==> src/rtl/decoder_rr_arbiter.sv <==
// Round-robin owner selection for a shared 2-to-4 decoded select resource.
// Grants one requester at a time with a bounded hold time and a preempt pulse on forced release.
module decoder_rr_arbiter #(
  parameter int unsigned MAX_HOLD = 8,
  parameter int unsigned CNT_W    = 4
) (
  input  logic       clk,
  input  logic       rst,
  input  logic [3:0] req,
  output logic [3:0] gnt,
  output logic [1:0] gnt_idx,
  output logic       gnt_valid,
  output logic       preempt
);

  typedef enum logic {IDLE, GRANT} state_t;

  localparam logic [CNT_W-1:0] HOLD_LAST = CNT_W'((MAX_HOLD == 0) ? 0 : MAX_HOLD - 1);
  localparam logic [CNT_W-1:0] HOLD_SAT  = {CNT_W{1'b1}};

  state_t           state;
  logic [1:0]       ptr;
  logic [CNT_W-1:0] hold_cnt;
  logic [1:0]       winner_c;
  logic             timeout_c;

  // 2-to-4 decode of an owner index into its one-hot select
  function automatic logic [3:0] decode(input logic [1:0] idx);
    return {idx[1] & idx[0], idx[1] & ~idx[0], ~idx[1] & idx[0], ~idx[1] & ~idx[0]};
  endfunction

  // Lowest offset from ptr wins; scanning downward lets offset 0 overwrite last
  always_comb begin
    winner_c = ptr;
    for (int k = 3; k >= 0; k--) begin
      if (req[ptr + 2'(k)]) winner_c = ptr + 2'(k);
    end
  end

  assign timeout_c = (MAX_HOLD != 0) && (hold_cnt == HOLD_LAST);

  always_ff @(posedge clk or posedge rst) begin
    if (rst) begin
      state     <= IDLE;
      gnt       <= 4'b0000;
      gnt_idx   <= 2'd0;
      gnt_valid <= 1'b0;
      preempt   <= 1'b0;
      ptr       <= 2'd0;
      hold_cnt  <= '0;
    end else begin
      preempt <= 1'b0;
      case (state)
        IDLE: begin
          if (req != 4'b0000) begin
            state     <= GRANT;
            gnt_idx   <= winner_c;
            gnt       <= decode(winner_c);
            gnt_valid <= 1'b1;
            hold_cnt  <= '0;
          end
        end
        GRANT: begin
          // Voluntary release outranks timeout so a coincident drop never preempts
          if (!req[gnt_idx]) begin
            state     <= IDLE;
            gnt       <= 4'b0000;
            gnt_valid <= 1'b0;
            ptr       <= gnt_idx + 2'd1;
          end else if (timeout_c) begin
            state     <= IDLE;
            gnt       <= 4'b0000;
            gnt_valid <= 1'b0;
            ptr       <= gnt_idx + 2'd1;
            preempt   <= 1'b1;
          end else if (hold_cnt != HOLD_SAT) begin
            hold_cnt <= hold_cnt + CNT_W'(1);
          end
        end
        default: begin
          state     <= IDLE;
          gnt       <= 4'b0000;
          gnt_valid <= 1'b0;
        end
      endcase
    end
  end

endmodule

==> config.mk <==
export PLATFORM = asap7
export DESIGN_NAME = decoder_rr_arbiter
export DESIGN_NICKNAME = d
export VERILOG_FILES = /design/src/rtl/decoder_rr_arbiter.sv
export SDC_FILE = /design/constraint.sdc
export NUM_CORES = 1
export LEC_CHECK = 0
export BUFFER_PORTS_ARGS = -buffer_cell BUFx4_ASAP7_75t_R
export CAP_MARGIN = 30
export CORE_ASPECT_RATIO = 0.75
export CORE_MARGIN = 0.5
export CORE_UTILIZATION = 56
export CORNER = BC
export CTS_CLUSTER_DIAMETER = 10
export DETAILED_ROUTE_END_ITERATION = 10
export PLACE_DENSITY = 0.89
export SYNTH_ARGS = -nofsm -noshare
export SYNTH_HDL_FRONTEND = slang
export SYNTH_SLANG_ARGS = --single-unit
==> constraint.sdc <==
# times in ps, capacitances in fF
create_clock -name clk -period 199 [get_ports clk]
set_input_delay 19.9 -clock clk [delete_from_list [all_inputs] [get_ports clk]]
set_output_delay 19.9 -clock clk [all_outputs]
set_load 0.5 [all_outputs]
==> results of run 1 <==
cell usage in the layout (no fill, tap or decap):
| master | Yosys | routed |
|---|---|---|
| OAI22x1_ASAP7_75t_R | 4 | 4 |
| OR2x2_ASAP7_75t_R | 4 | 4 |
| OR4x1_ASAP7_75t_R | 1 | 1 |
| AND3x4_ASAP7_75t_R | 1 | 1 |
| OR3x2_ASAP7_75t_R | 1 | 1 |
| AND3x1_ASAP7_75t_R | 2 | 2 |
| AO211x2_ASAP7_75t_R | 2 | 2 |
| AO222x2_ASAP7_75t_R | 1 | 1 |
| XOR2x2_ASAP7_75t_R | 1 | 1 |
| AO21x1_ASAP7_75t_R | 6 | 6 |
| INVx3_ASAP7_75t_R | 1 | 1 |
| AOI21x1_ASAP7_75t_R | 1 | 1 |
| INVx1_ASAP7_75t_R | 16 | 16 |
| INVx2_ASAP7_75t_R | 1 | 1 |
| TIEHIx1_ASAP7_75t_R | 1 | 15 |
| BUFx2_ASAP7_75t_R | 0 | 4 |
| BUFx4_ASAP7_75t_R | 0 | 13 |
| OR3x1_ASAP7_75t_R | 3 | 3 |
| AND2x2_ASAP7_75t_R | 6 | 6 |
| DFFASRHQNx1_ASAP7_75t_R | 15 | 15 |
| AO22x1_ASAP7_75t_R | 3 | 3 |
| NOR2x1_ASAP7_75t_R | 1 | 1 |
| AOI211x1_ASAP7_75t_R | 2 | 2 |
| OA21x2_ASAP7_75t_R | 4 | 4 |
| AND4x1_ASAP7_75t_R | 1 | 1 |
| AO31x2_ASAP7_75t_R | 2 | 2 |
| NAND2x1_ASAP7_75t_R | 6 | 6 |
report_power, final:
group	internal, W	total, W	switching, W
sequential	0.000162	0.000220	0.0000579
combinational	0.000172	0.000318	0.000145
clock	0.0000268	0.0000624	0.0000356
total	0.000361	0.000600	0.000239
metrics by stage:
stage	utilization (%)	total power (W)	cells
2_1_floorplan	-	0.000483	101
6_report	71.3	0.000600	147
4_1_cts	71.3	0.000600	147
3_5_place_dp	70.0	0.000539	143
5_1_grt	71.3	0.000620	147
3_3_place_gp	70.0	0.000534	143
metal layers:
metal	wire length, um	GRT usage [%]	vias up
M6	0	0	0
M2	77	20.3	475
M3	91	13.6	57
M7	0	0	-
M1	-	-	337
M4	23	3.29	10
M5	6	3.60	0
critical path: stages, from the launching register on:
cell and delay, ps:
DFFASRHQNx1_ASAP7_75t_R 61, INVx3_ASAP7_75t_R 14, AO211x2_ASAP7_75t_R 26, AO31x2_ASAP7_75t_R 24, NAND2x1_ASAP7_75t_R 21, OAI22x1_ASAP7_75t_R 13
flip-flops by register name, summed over array words and instances (netlist names):
signal,flops
gnt_valid,1
preempt,1
gnt,4
hold_cnt,4
gnt_idx,2
state,1
ptr,2
worst paths after layout:
check                                       start                 endpoint  depth (start not counted)
max                        gnt_idx[0]$_DFFE_PP0P_       gnt[2]$_DFFE_PP0P_                          5
min                                           rst       gnt[0]$_DFFE_PP0P_                          2
max reg2reg                gnt_idx[0]$_DFFE_PP0P_       gnt[2]$_DFFE_PP0P_                          5
min reg2reg                    gnt[2]$_DFFE_PP0P_       gnt[2]$_DFFE_PP0P_                          1
max in group asynchronous                     rst  hold_cnt[2]$_DFFE_PP0P_                          2
min in group clk                           req[1]   gnt_idx[1]$_DFFE_PP0P_                          4
layout make-up:
type                    count  area [um^2]  area share [%]
well taps                  30        0.875            5.56
flip-flops and latches     15         5.69            36.1
clock buffers               4        0.292            1.85
repair buffers             13         1.33            8.43
inverters                  18        0.831            5.28
multi-input cells          52         6.08            38.6
tie cells                  15        0.656            4.17
logic make-up (layout without fill, tap and decap cells):
family                    after synthesis  count (layout)
xor gates and xnor gates                1               1
DFF                                    15              15
buffers and inverters                  19              35
and+or+nand+nor                        26              26
other                                   1              15
AOI/OAI and AO/OA                      25              25
==> flow_summary.json, run 1 <==
{
  "run_status": "completed",
  "finalSetupViolations": 0,
  "io_pins": 14,
  "layout.filler_cells": 123,
  "insertion_delay_ps": 32,
  "worst-endpoint-required_ps": 217,
  "drtPass1Iterations": 2,
  "worst_clock_skew_ps": 2.35,
  "synth-compound-area-share_pct": 27.3,
  "detail_route.wirelength_um": 198,
  "cts_root_buf": "BUFx2_ASAP7_75t_R",
  "fin_tns_setup_ps": 0,
  "unrepaired_setup_endpoints_after_global_routing": "false",
  "grt_pass1_vias": 828,
  "placed_area_um2": 15.5,
  "yosys.cell_count.top_type": "INVx1_ASAP7_75t_R",
  "initialDrtViolationCount": 7,
  "worst_ir_drop_vdd_v": 0.0121,
  "synthFlopType": "DFFASRHQNx1_ASAP7_75t_R",
  "chipWidth_um": 6.52,
  "final_antenna_net_count": 0,
  "critical_path_arrival_ps": 194,
  "clock_tree.htree_level_count": 1,
  "post_synth.cell_area_avg_um2": 0.147,
  "vias": 879,
  "gr-usage-all-layers_pct": 8.13,
  "power-per-cell-area_nw_per_um2": 38100,
  "dp_hpwl_um": 156,
  "final_layout_size_suffix_gt1_share_pct": 35.0,
  "synth_adder_area_share_pct": 0,
  "yosysWarnings": 1,
  "gpl.final_weighted_congestion": 0.504,
  "seq_area_frac_synth_pct": 44.5,
  "design_area_um2": 15.7,
  "worst_setup_path_start_kind": "flop",
  "cp_max_fo": 6,
  "grt_remaining_overflow": 0,
  "port-buffer-count": 13,
  "tritoncts_num_sinks": 15,
  "core_um2": 22.1,
  "cts_resized": 0,
  "synthesis.instances": 87,
  "timing.critical_path.to_type": "flop",
  "ys_top_cells_by_area": "DFFASRHQNx1_ASAP7_75t_R, INVx1_ASAP7_75t_R, OAI22x1_ASAP7_75t_R",
  "final.period_utilization_pct": 88.4,
  "ctsHoldBuffers": 0,
  "design.die.area_um2": 33.5,
  "synth_top_cell_area_share_pct": 44.5,
  "placement.setup.worst_slack_ps": 28.4,
  "area_growth_syn_to_layout_pct": 23.1,
  "kind_of_critical_path": "reg -> reg",
  "synthSimpleGateAreaFrac_pct": 19.0,
  "rows": 15,
  "r2r_setup_slack_ps": 23,
  "cts_post_setup_buffers_inserted": 0,
  "numCtsBuffers": 3,
  "timing.hold.worst.class": "in -> async",
  "fin_worst_hold_slack_ps": 12.3,
  "final_nets": 124,
  "grt_pass1_wl_um": 340,
  "max_clock_freq_mhz": 5690,
  "slew_headroom_pct": 71.4,
  "avgRoutedWirePerCell_um": 1.35,
  "worst_slew_pin_tran_ps": 91.4,
  "largest_family_of_logic_cells_by_synthesized_area": "compound AO/OA/AOI/OAI gates",
  "grt_start_max_net_pins": 16,
  "asyncSetResetFlopFracSynth_pct": 100,
  "max_cap_viol_count": 0,
  "post_synth_instance_area_um2": 12.8,
  "tritoncts_clock_tree": "done",
  "top_cells_by_count_synth": "INVx1_ASAP7_75t_R, DFFASRHQNx1_ASAP7_75t_R, AND2x2_ASAP7_75t_R, AO21x1_ASAP7_75t_R, NAND2x1_ASAP7_75t_R",
  "antenna-diode-count": 0,
  "route.detailed.drc": 0,
  "worst_setup_hold_path_clk_slew_ps": 19,
  "ys_ff_latch": 15,
  "synth_largest_area_cell": "DFFASRHQNx1_ASAP7_75t_R",
  "layout_min_cycle_time_ps": 176,
  "timing.final.max_slew_violations": 0,
  "count_of_distinct_cell_types_in_the_synthesized_netlist": 26,
  "start_util_pct": 57.9,
  "avgViaCountPerCell": 5.98,
  "vertical_die_dimension_um": 5.14,
  "clockBufferDepth": 2,
  "finalHoldViolations": 0,
  "total_leakage_power_nw": 7.11,
  "setup_ws_ps": 23.1,
  "synth_xor_xnor_area_share_pct": 1.25
}
(Power assumes the default switching activity.)
==> run 2, diff against run 1 <==
Settings changed: ABC_AREA set to 1, CORE_UTILIZATION 56 to 58, PLACE_DENSITY 0.89 to 0.91.
==> run 2 against run 1 <==
  * Sequential cell count stayed put
  * Worst hold slack worse by 3.6 ps
  * Worst setup slack lost 23 ps
  * Critical endpoint is now gnt[1]$_DFFE_PP0P_
==> flow_summary.json, run 2 <==
{
  "critical_path_arrival_ps": 219,
  "tritoncts_num_sinks": 15,
  "synth_largest_area_cell": "DFFASRHQNx1_ASAP7_75t_R",
  "gpl.final_weighted_congestion": 0.544,
  "finalHoldViolations": 0,
  "vertical_die_dimension_um": 5.63,
  "layout.cells.non_filler": 211,
  "synth_top_cell_area_share_pct": 34.2,
  "r2r_end": "gnt[1]$_DFFE_PP0P_",
  "design_area_um2": 21.0,
  "r2r_setup_slack_ps": 0.5,
  "final_antenna_net_count": 0,
  "timing.hold.worst.class": "in -> async",
  "seq_area_frac_synth_pct": 34.2,
  "total_leakage_power_nw": 10.9,
  "critPathLaunch": "ptr[0]$_DFFE_PP0P_",
  "numCtsBuffers": 3,
  "cts_root_buf": "BUFx2_ASAP7_75t_R",
  "worst_ir_drop_vdd_v": 0.00978,
  "final_nets": 184,
  "asyncSetResetFlopFracSynth_pct": 100,
  "finalSetupViolations": 0,
  "layout.filler_cells": 123,
  "reg_top3": "gnt (4), hold_cnt (4)",
  "kind_of_critical_path": "reg -> reg",
  "unrepaired_setup_endpoints_after_global_routing": "true",
  "post_synth_instance_area_um2": 16.6,
  "grt_remaining_overflow": 0,
  "yosys.cell_count.top_type": "NAND2x1_ASAP7_75t_R",
  "layout.cells.most_common": "NAND2x1_ASAP7_75t_R",
  "layout_min_cycle_time_ps": 199,
  "multi_input_comb_area_um2": 9.42,
  "grt_pass1_wl_um": 480,
  "design_power_total_w": 0.00110,
  "vias": 1282,
  "r2r.worst_path.cells": 9,
  "worst_setup_hold_path_clk_slew_ps": 20,
  "count_of_distinct_cell_types_in_the_synthesized_netlist": 24,
  "timing.critical_path.to_type": "flop",
  "io_pins": 14,
  "critical-path-max-stage-delay_ps": 47,
  "ctsHoldBuffers": 0,
  "timing.final.max_slew_violations": 0,
  "avgRoutedWirePerCell_um": 1.50,
  "ys_ff_latch": 15,
  "rows": 17,
  "final_layout_size_suffix_gt1_share_pct": 29.9,
  "worst_clock_skew_ps": 2.66,
  "route.detailed.drc": 0,
  "grt_start_max_net_pins": 16,
  "worst_slew_pin_tran_ps": 88.6,
  "gr-usage-all-layers_pct": 10.2,
  "critical-path-slowest-cell": "DFFASRHQNx1_ASAP7_75t_R",
  "start_util_pct": 59.3,
  "top_cells_by_count_synth": "NAND2x1_ASAP7_75t_R, INVx1_ASAP7_75t_R, OAI21x1_ASAP7_75t_R",
  "worst_setup_path_start_kind": "flop",
  "clock_tree.htree_level_count": 1,
  "clockBufferDepth": 2,
  "tritoncts_clock_tree": "done",
  "chipWidth_um": 7.18,
  "cp_max_fo": 5,
  "power-per-cell-area_nw_per_um2": 52300,
  "slew_headroom_pct": 72.3,
  "grt_pass1_vias": 1143,
  "insertion_delay_ps": 33,
  "crit_path_end": "gnt[1]$_DFFE_PP0P_",
  "antenna-diode-count": 0,
  "crit_path_frequent_cell": "OAI21x1_ASAP7_75t_R",
  "initialDrtViolationCount": 36,
  "port-buffer-count": 13,
  "core_um2": 28.0,
  "max_cap_viol_count": 0,
  "final_cell_mix": "NAND2x1_ASAP7_75t_R, INVx1_ASAP7_75t_R, OAI21x1_ASAP7_75t_R",
  "post_synth.cell_area_avg_um2": 0.125,
  "design.die.area_um2": 40.4,
  "synthFlopType": "DFFASRHQNx1_ASAP7_75t_R",
  "rr_startpoint": "ptr[0]$_DFFE_PP0P_",
  "ys_top_cells_by_area": "DFFASRHQNx1_ASAP7_75t_R, NAND2x1_ASAP7_75t_R, OAI21x1_ASAP7_75t_R",
  "placement.setup.worst_slack_ps": -0.631,
  "yosysWarnings": 1,
  "worst-endpoint-required_ps": 219,
  "place.detailed.instances": 196,
  "placed_area_um2": 19.6,
  "max_clock_freq_mhz": 5040,
  "area_growth_syn_to_layout_pct": 26.7,
  "critical_path.cell_chain": "BUFx6f, XNOR2x2, NAND2x2, NAND2x1, AOI21x1, OAI21x1, INVx2, OAI21x1, OAI21x1",
  "synthesis.instances": 133,
  "drtPass1Iterations": 2,
  "avgViaCountPerCell": 6.08,
  "run_status": "completed",
  "detail_route.wirelength_um": 317,
  "regArea_um2": 5.69,
  "dp_hpwl_um": 230,
  "final.period_utilization_pct": 99.8,
  "setup_ws_ps": 0.456
}
[run 2: changes by cell type in the layout (fill, tap and decap cells not counted), moves of 4 or more]
cell	delta
OAI21x1_ASAP7_75t_R	+16
NAND2x1_ASAP7_75t_R	+15
BUFx3_ASAP7_75t_R	+14
NOR2x1_ASAP7_75t_R	+14
AO21x1_ASAP7_75t_R	+4
AOI21x1_ASAP7_75t_R	+4
INVx2_ASAP7_75t_R	+4
OR2x2_ASAP7_75t_R	-4
[run 2: logic make-up (layout without fill, tap and decap cells)]
family          count (synthesis)  after routing  share of synthesized area (%)
buf+inv                        27             57                           9.48
simple gates                   52             52                           29.6
flops                          15             15                           34.2
xor+xnor                        4              4                           3.86
compound gates                 34             34                           22.6
other cells                     1             15                          0.263
[run 2: worst min-delay path by stage]
stage | from | end | slack, ps | cells after the start
finish | rst | gnt[1]$_DFFE_PP0P_ | 9 | 2
global route | rst | gnt[2]$_DFFE_PP0P_ | 11 | 2
CTS | rst | gnt[1]$_DFFE_PP0P_ | 11 | 2
detailed placement | hold_cnt[3]$_DFFE_PP0P_ | hold_cnt[3]$_DFFE_PP0P_ | 42 | 1
global placement | hold_cnt[3]$_DFFE_PP0P_ | hold_cnt[3]$_DFFE_PP0P_ | 41 | 1
floorplan | rst | gnt[0]$_DFFE_PP0P_ | 25 | 1
[run 2: area by class of cell]
type / instances / share of cell area, %
Multi-Input combinational cell: 90 / 44.8
Sequential cell: 15 / 27.0
Timing Repair Buffer: 29 / 13.5
Inverter: 24 / 5.47
Tap cell: 34 / 4.71
Tie cell: 15 / 3.12
Clock buffer: 4 / 1.39
[run 2: stage by stage]
step	utilization [%]	setup TNS, ps	hold WS [ps]
6_report	75.1	0	8.63
4_1_cts	72.5	0	11.0
3_5_place_dp	70.0	-0.631	41.6
5_1_grt	75.1	-5.83	10.8
3_3_place_gp	70.0	0	41.0
2_1_floorplan	-	-5.72	25.4
[run 2: worst max-delay path: cells and delay by family (launching register included)]
family	cells	cell delay [ps]
flip-flops	1	47
buffers and inverters	2	28
XOR/XNOR	1	33
AND/OR/NAND/NOR	2	24
AO/OA/AOI/OAI	4	51
[run 2: report_power, final]
part           leakage (nW)  internal (W)  switching (W)  total [W]
Sequential             1.65      0.000156      0.0000358   0.000192
Combinational          9.10      0.000372       0.000473   0.000845
Clock                 0.174     0.0000268      0.0000370  0.0000638
Total                  10.9      0.000555       0.000545    0.00110
[run 2: layer usage]
metal  part of all wire (%)  vias to the layer above  wire (um)  GRT usage [%]
M7                        0                        -          0              0
M6                        0                        0          0              0
M4                       11                       21         34           2.77
M5                      4.1                        0         13           4.23
M3                       48                       89        152           20.6
M1                        -                      487          -              -
M2                       37                      685        116           22.7
[run 2: timing repair]
item,4_1_cts,5_1_grt
gates resized for setup,0,3
endpoints found under the setup margin,2,4
setup buffers,4,6
pin swaps,1,4
gates cloned,0,1
==> run 3, diff against run 2 <==
Settings changed: PLACE_DENSITY 0.91 to 0.87.
==> run 3 against run 2 <==
  * Largest power group unchanged
  * Final cell count fell by 0.47%
  * Critical path type unchanged
  * Die area stayed put
  * Clock skew up 0.31 ps
  * Register-to-register slack improved by 2 ps
  * Global-route usage hardly changed
  * Worst hold slack better by 3.6 ps
  * Combinational power fell by 2%
  * Worst setup slack gained 1.5 ps
  * Sequential power is essentially flat
  * Sequential share of layout area up 0.19 points
==> flow_summary.json, run 3 (synthesis gave the netlist of run 2 again) <==
{
  "run_status": "completed",
  "avgViaCountPerCell": 5.81,
  "chipWidth_um": 7.18,
  "core_um2": 28.0,
  "slew_headroom_pct": 70.4,
  "placement.setup.worst_slack_ps": 0.268,
  "final_layout_size_suffix_gt1_share_pct": 30.1,
  "design.die.area_um2": 40.4,
  "timing.critical_path.to_type": "flop",
  "cp_num_cells": 10,
  "final_antenna_net_count": 0,
  "finalHoldViolations": 0,
  "grt_pass1_wl_um": 484,
  "grt_start_max_net_pins": 16,
  "drtPass1Iterations": 2,
  "wl_m2_um": 117,
  "clockBufferDepth": 2,
  "port-buffer-count": 13,
  "finalSetupViolations": 0,
  "unrepaired_setup_endpoints_after_global_routing": "true",
  "tritoncts_num_sinks": 15,
  "numCtsBuffers": 3,
  "gr-usage-all-layers_pct": 10.2,
  "insertion_delay_ps": 32,
  "worst-endpoint-required_ps": 218,
  "gpl.final_weighted_congestion": 0.506,
  "final_core_util_pct": 74.6,
  "cts_root_buf": "BUFx2_ASAP7_75t_R",
  "placed_area_um2": 19.6,
  "design_power_total_w": 0.00109,
  "fin_worst_hold_slack_ps": 12.2,
  "area_growth_syn_to_layout_pct": 25.8,
  "avgRoutedWirePerCell_um": 1.46,
  "total_leakage_power_nw": 10.8,
  "rows": 17,
  "worst_setup_path_start_kind": "flop",
  "m4RoutedLength_um": 28,
  "power-per-cell-area_nw_per_um2": 52000,
  "worst_clock_skew_ps": 2.96,
  "cp.buffers_inverters": 2,
  "io_pins": 14,
  "critical-path-max-stage-delay_ps": 47,
  "tritoncts_clock_tree": "done",
  "top_layer": "M5",
  "crit_path_frequent_cell": "NAND2x1_ASAP7_75t_R",
  "grt_remaining_overflow": 0,
  "detail_route.wirelength_um": 307,
  "layout_min_cycle_time_ps": 197,
  "m3WireLength_um": 159,
  "route.detailed.drc": 0,
  "vias": 1221,
  "worst_setup_hold_path_clk_slew_ps": 18,
  "cp_max_fo": 6,
  "initialDrtViolationCount": 11,
  "worst_ir_drop_vdd_v": 0.00924,
  "design_area_um2": 20.9,
  "final_nets": 183,
  "start_util_pct": 59.3,
  "timing.hold.worst.class": "in -> async",
  "critical_path.cell_chain": "BUFx6f, INVx4, NAND2x1, NAND2x1, NOR2x1, AOI211x1, OAI21x1, NAND2x1, NAND2x1, OAI21x1",
  "vertical_die_dimension_um": 5.63,
  "final_cell_mix": "NAND2x1_ASAP7_75t_R, INVx1_ASAP7_75t_R, OAI21x1_ASAP7_75t_R",
  "ctsHoldBuffers": 0,
  "critical-path-slowest-cell": "DFFASRHQNx1_ASAP7_75t_R",
  "kind_of_critical_path": "reg -> reg",
  "setup_ws_ps": 1.99,
  "max_cap_viol_count": 0,
  "reg_top3": "gnt (4), hold_cnt (4)",
  "antenna-diode-count": 0,
  "final.period_utilization_pct": 99.0,
  "critical_path_arrival_ps": 216,
  "clock_tree.htree_level_count": 1,
  "layout.cells.most_common": "NAND2x1_ASAP7_75t_R",
  "timing.final.max_slew_violations": 0,
  "max_clock_freq_mhz": 5080,
  "worst_slew_pin_tran_ps": 94.6,
  "r2r.worst_path.cells": 10,
  "r2r_setup_slack_ps": 2,
  "dp_hpwl_um": 237,
  "critical_path.top_delay_family": "simple AND/OR/NAND/NOR gates",
  "grt_pass1_vias": 1138
}
[run 3: cell types whose count changed in the layout (fill, tap and decap cells not counted), sizes merged]
cell | previous run | this run
BUF | 33 | 32
[run 3: layout make-up]
cell class / instances / area [um^2]
inverters: 24 / 1.17
clock buffers: 4 / 0.292
fillers: 125 / 7.12
multi-input cells: 90 / 9.42
well taps: 34 / 0.991
repair buffers: 28 / 2.68
tie cells: 15 / 0.656
flip-flops and latches: 15 / 5.69
[run 3: stage by stage]
stage / TNS (ps) / instances
finish: 0 / 210
floorplan: -5.72 / 147
global route: -12.7 / 210
global placement: 0 / 196
CTS: 0 / 204
detailed placement: 0 / 196
[run 3: path summary, 6_finish.rpt]
path | startpoint | to
worst max-delay path | ptr[0]$_DFFE_PP0P_ | gnt[0]$_DFFE_PP0P_
worst min-delay path | rst | gnt[2]$_DFFE_PP0P_
worst max register to register | ptr[0]$_DFFE_PP0P_ | gnt[0]$_DFFE_PP0P_
worst min register to register | hold_cnt[3]$_DFFE_PP0P_ | hold_cnt[3]$_DFFE_PP0P_
max in group asynchronous | rst | hold_cnt[0]$_DFFE_PP0P_
min in group clk | req[0] | hold_cnt[1]$_DFFE_PP0P_
[run 3: power breakdown]
part           internal [W]  switching (W)
sequential         0.000156      0.0000347
combinational      0.000362       0.000470
clock             0.0000268      0.0000364
total              0.000544       0.000541
[run 3: timing repair]
action | in CTS | in global routing
gates cloned | 0 | 1
resized for setup | 0 | 3
setup buffers | 4 | 5
pin swaps | 0 | 7
setup endpoints to repair | 2 | 5
[run 3: routing by layer]
layer	vias to the layer above	GRT usage, %
M1	485	-
M2	663	23.7
M3	63	21.5
M5	0	0.726
M4	10	3.62
M6	0	0
M7	-	0
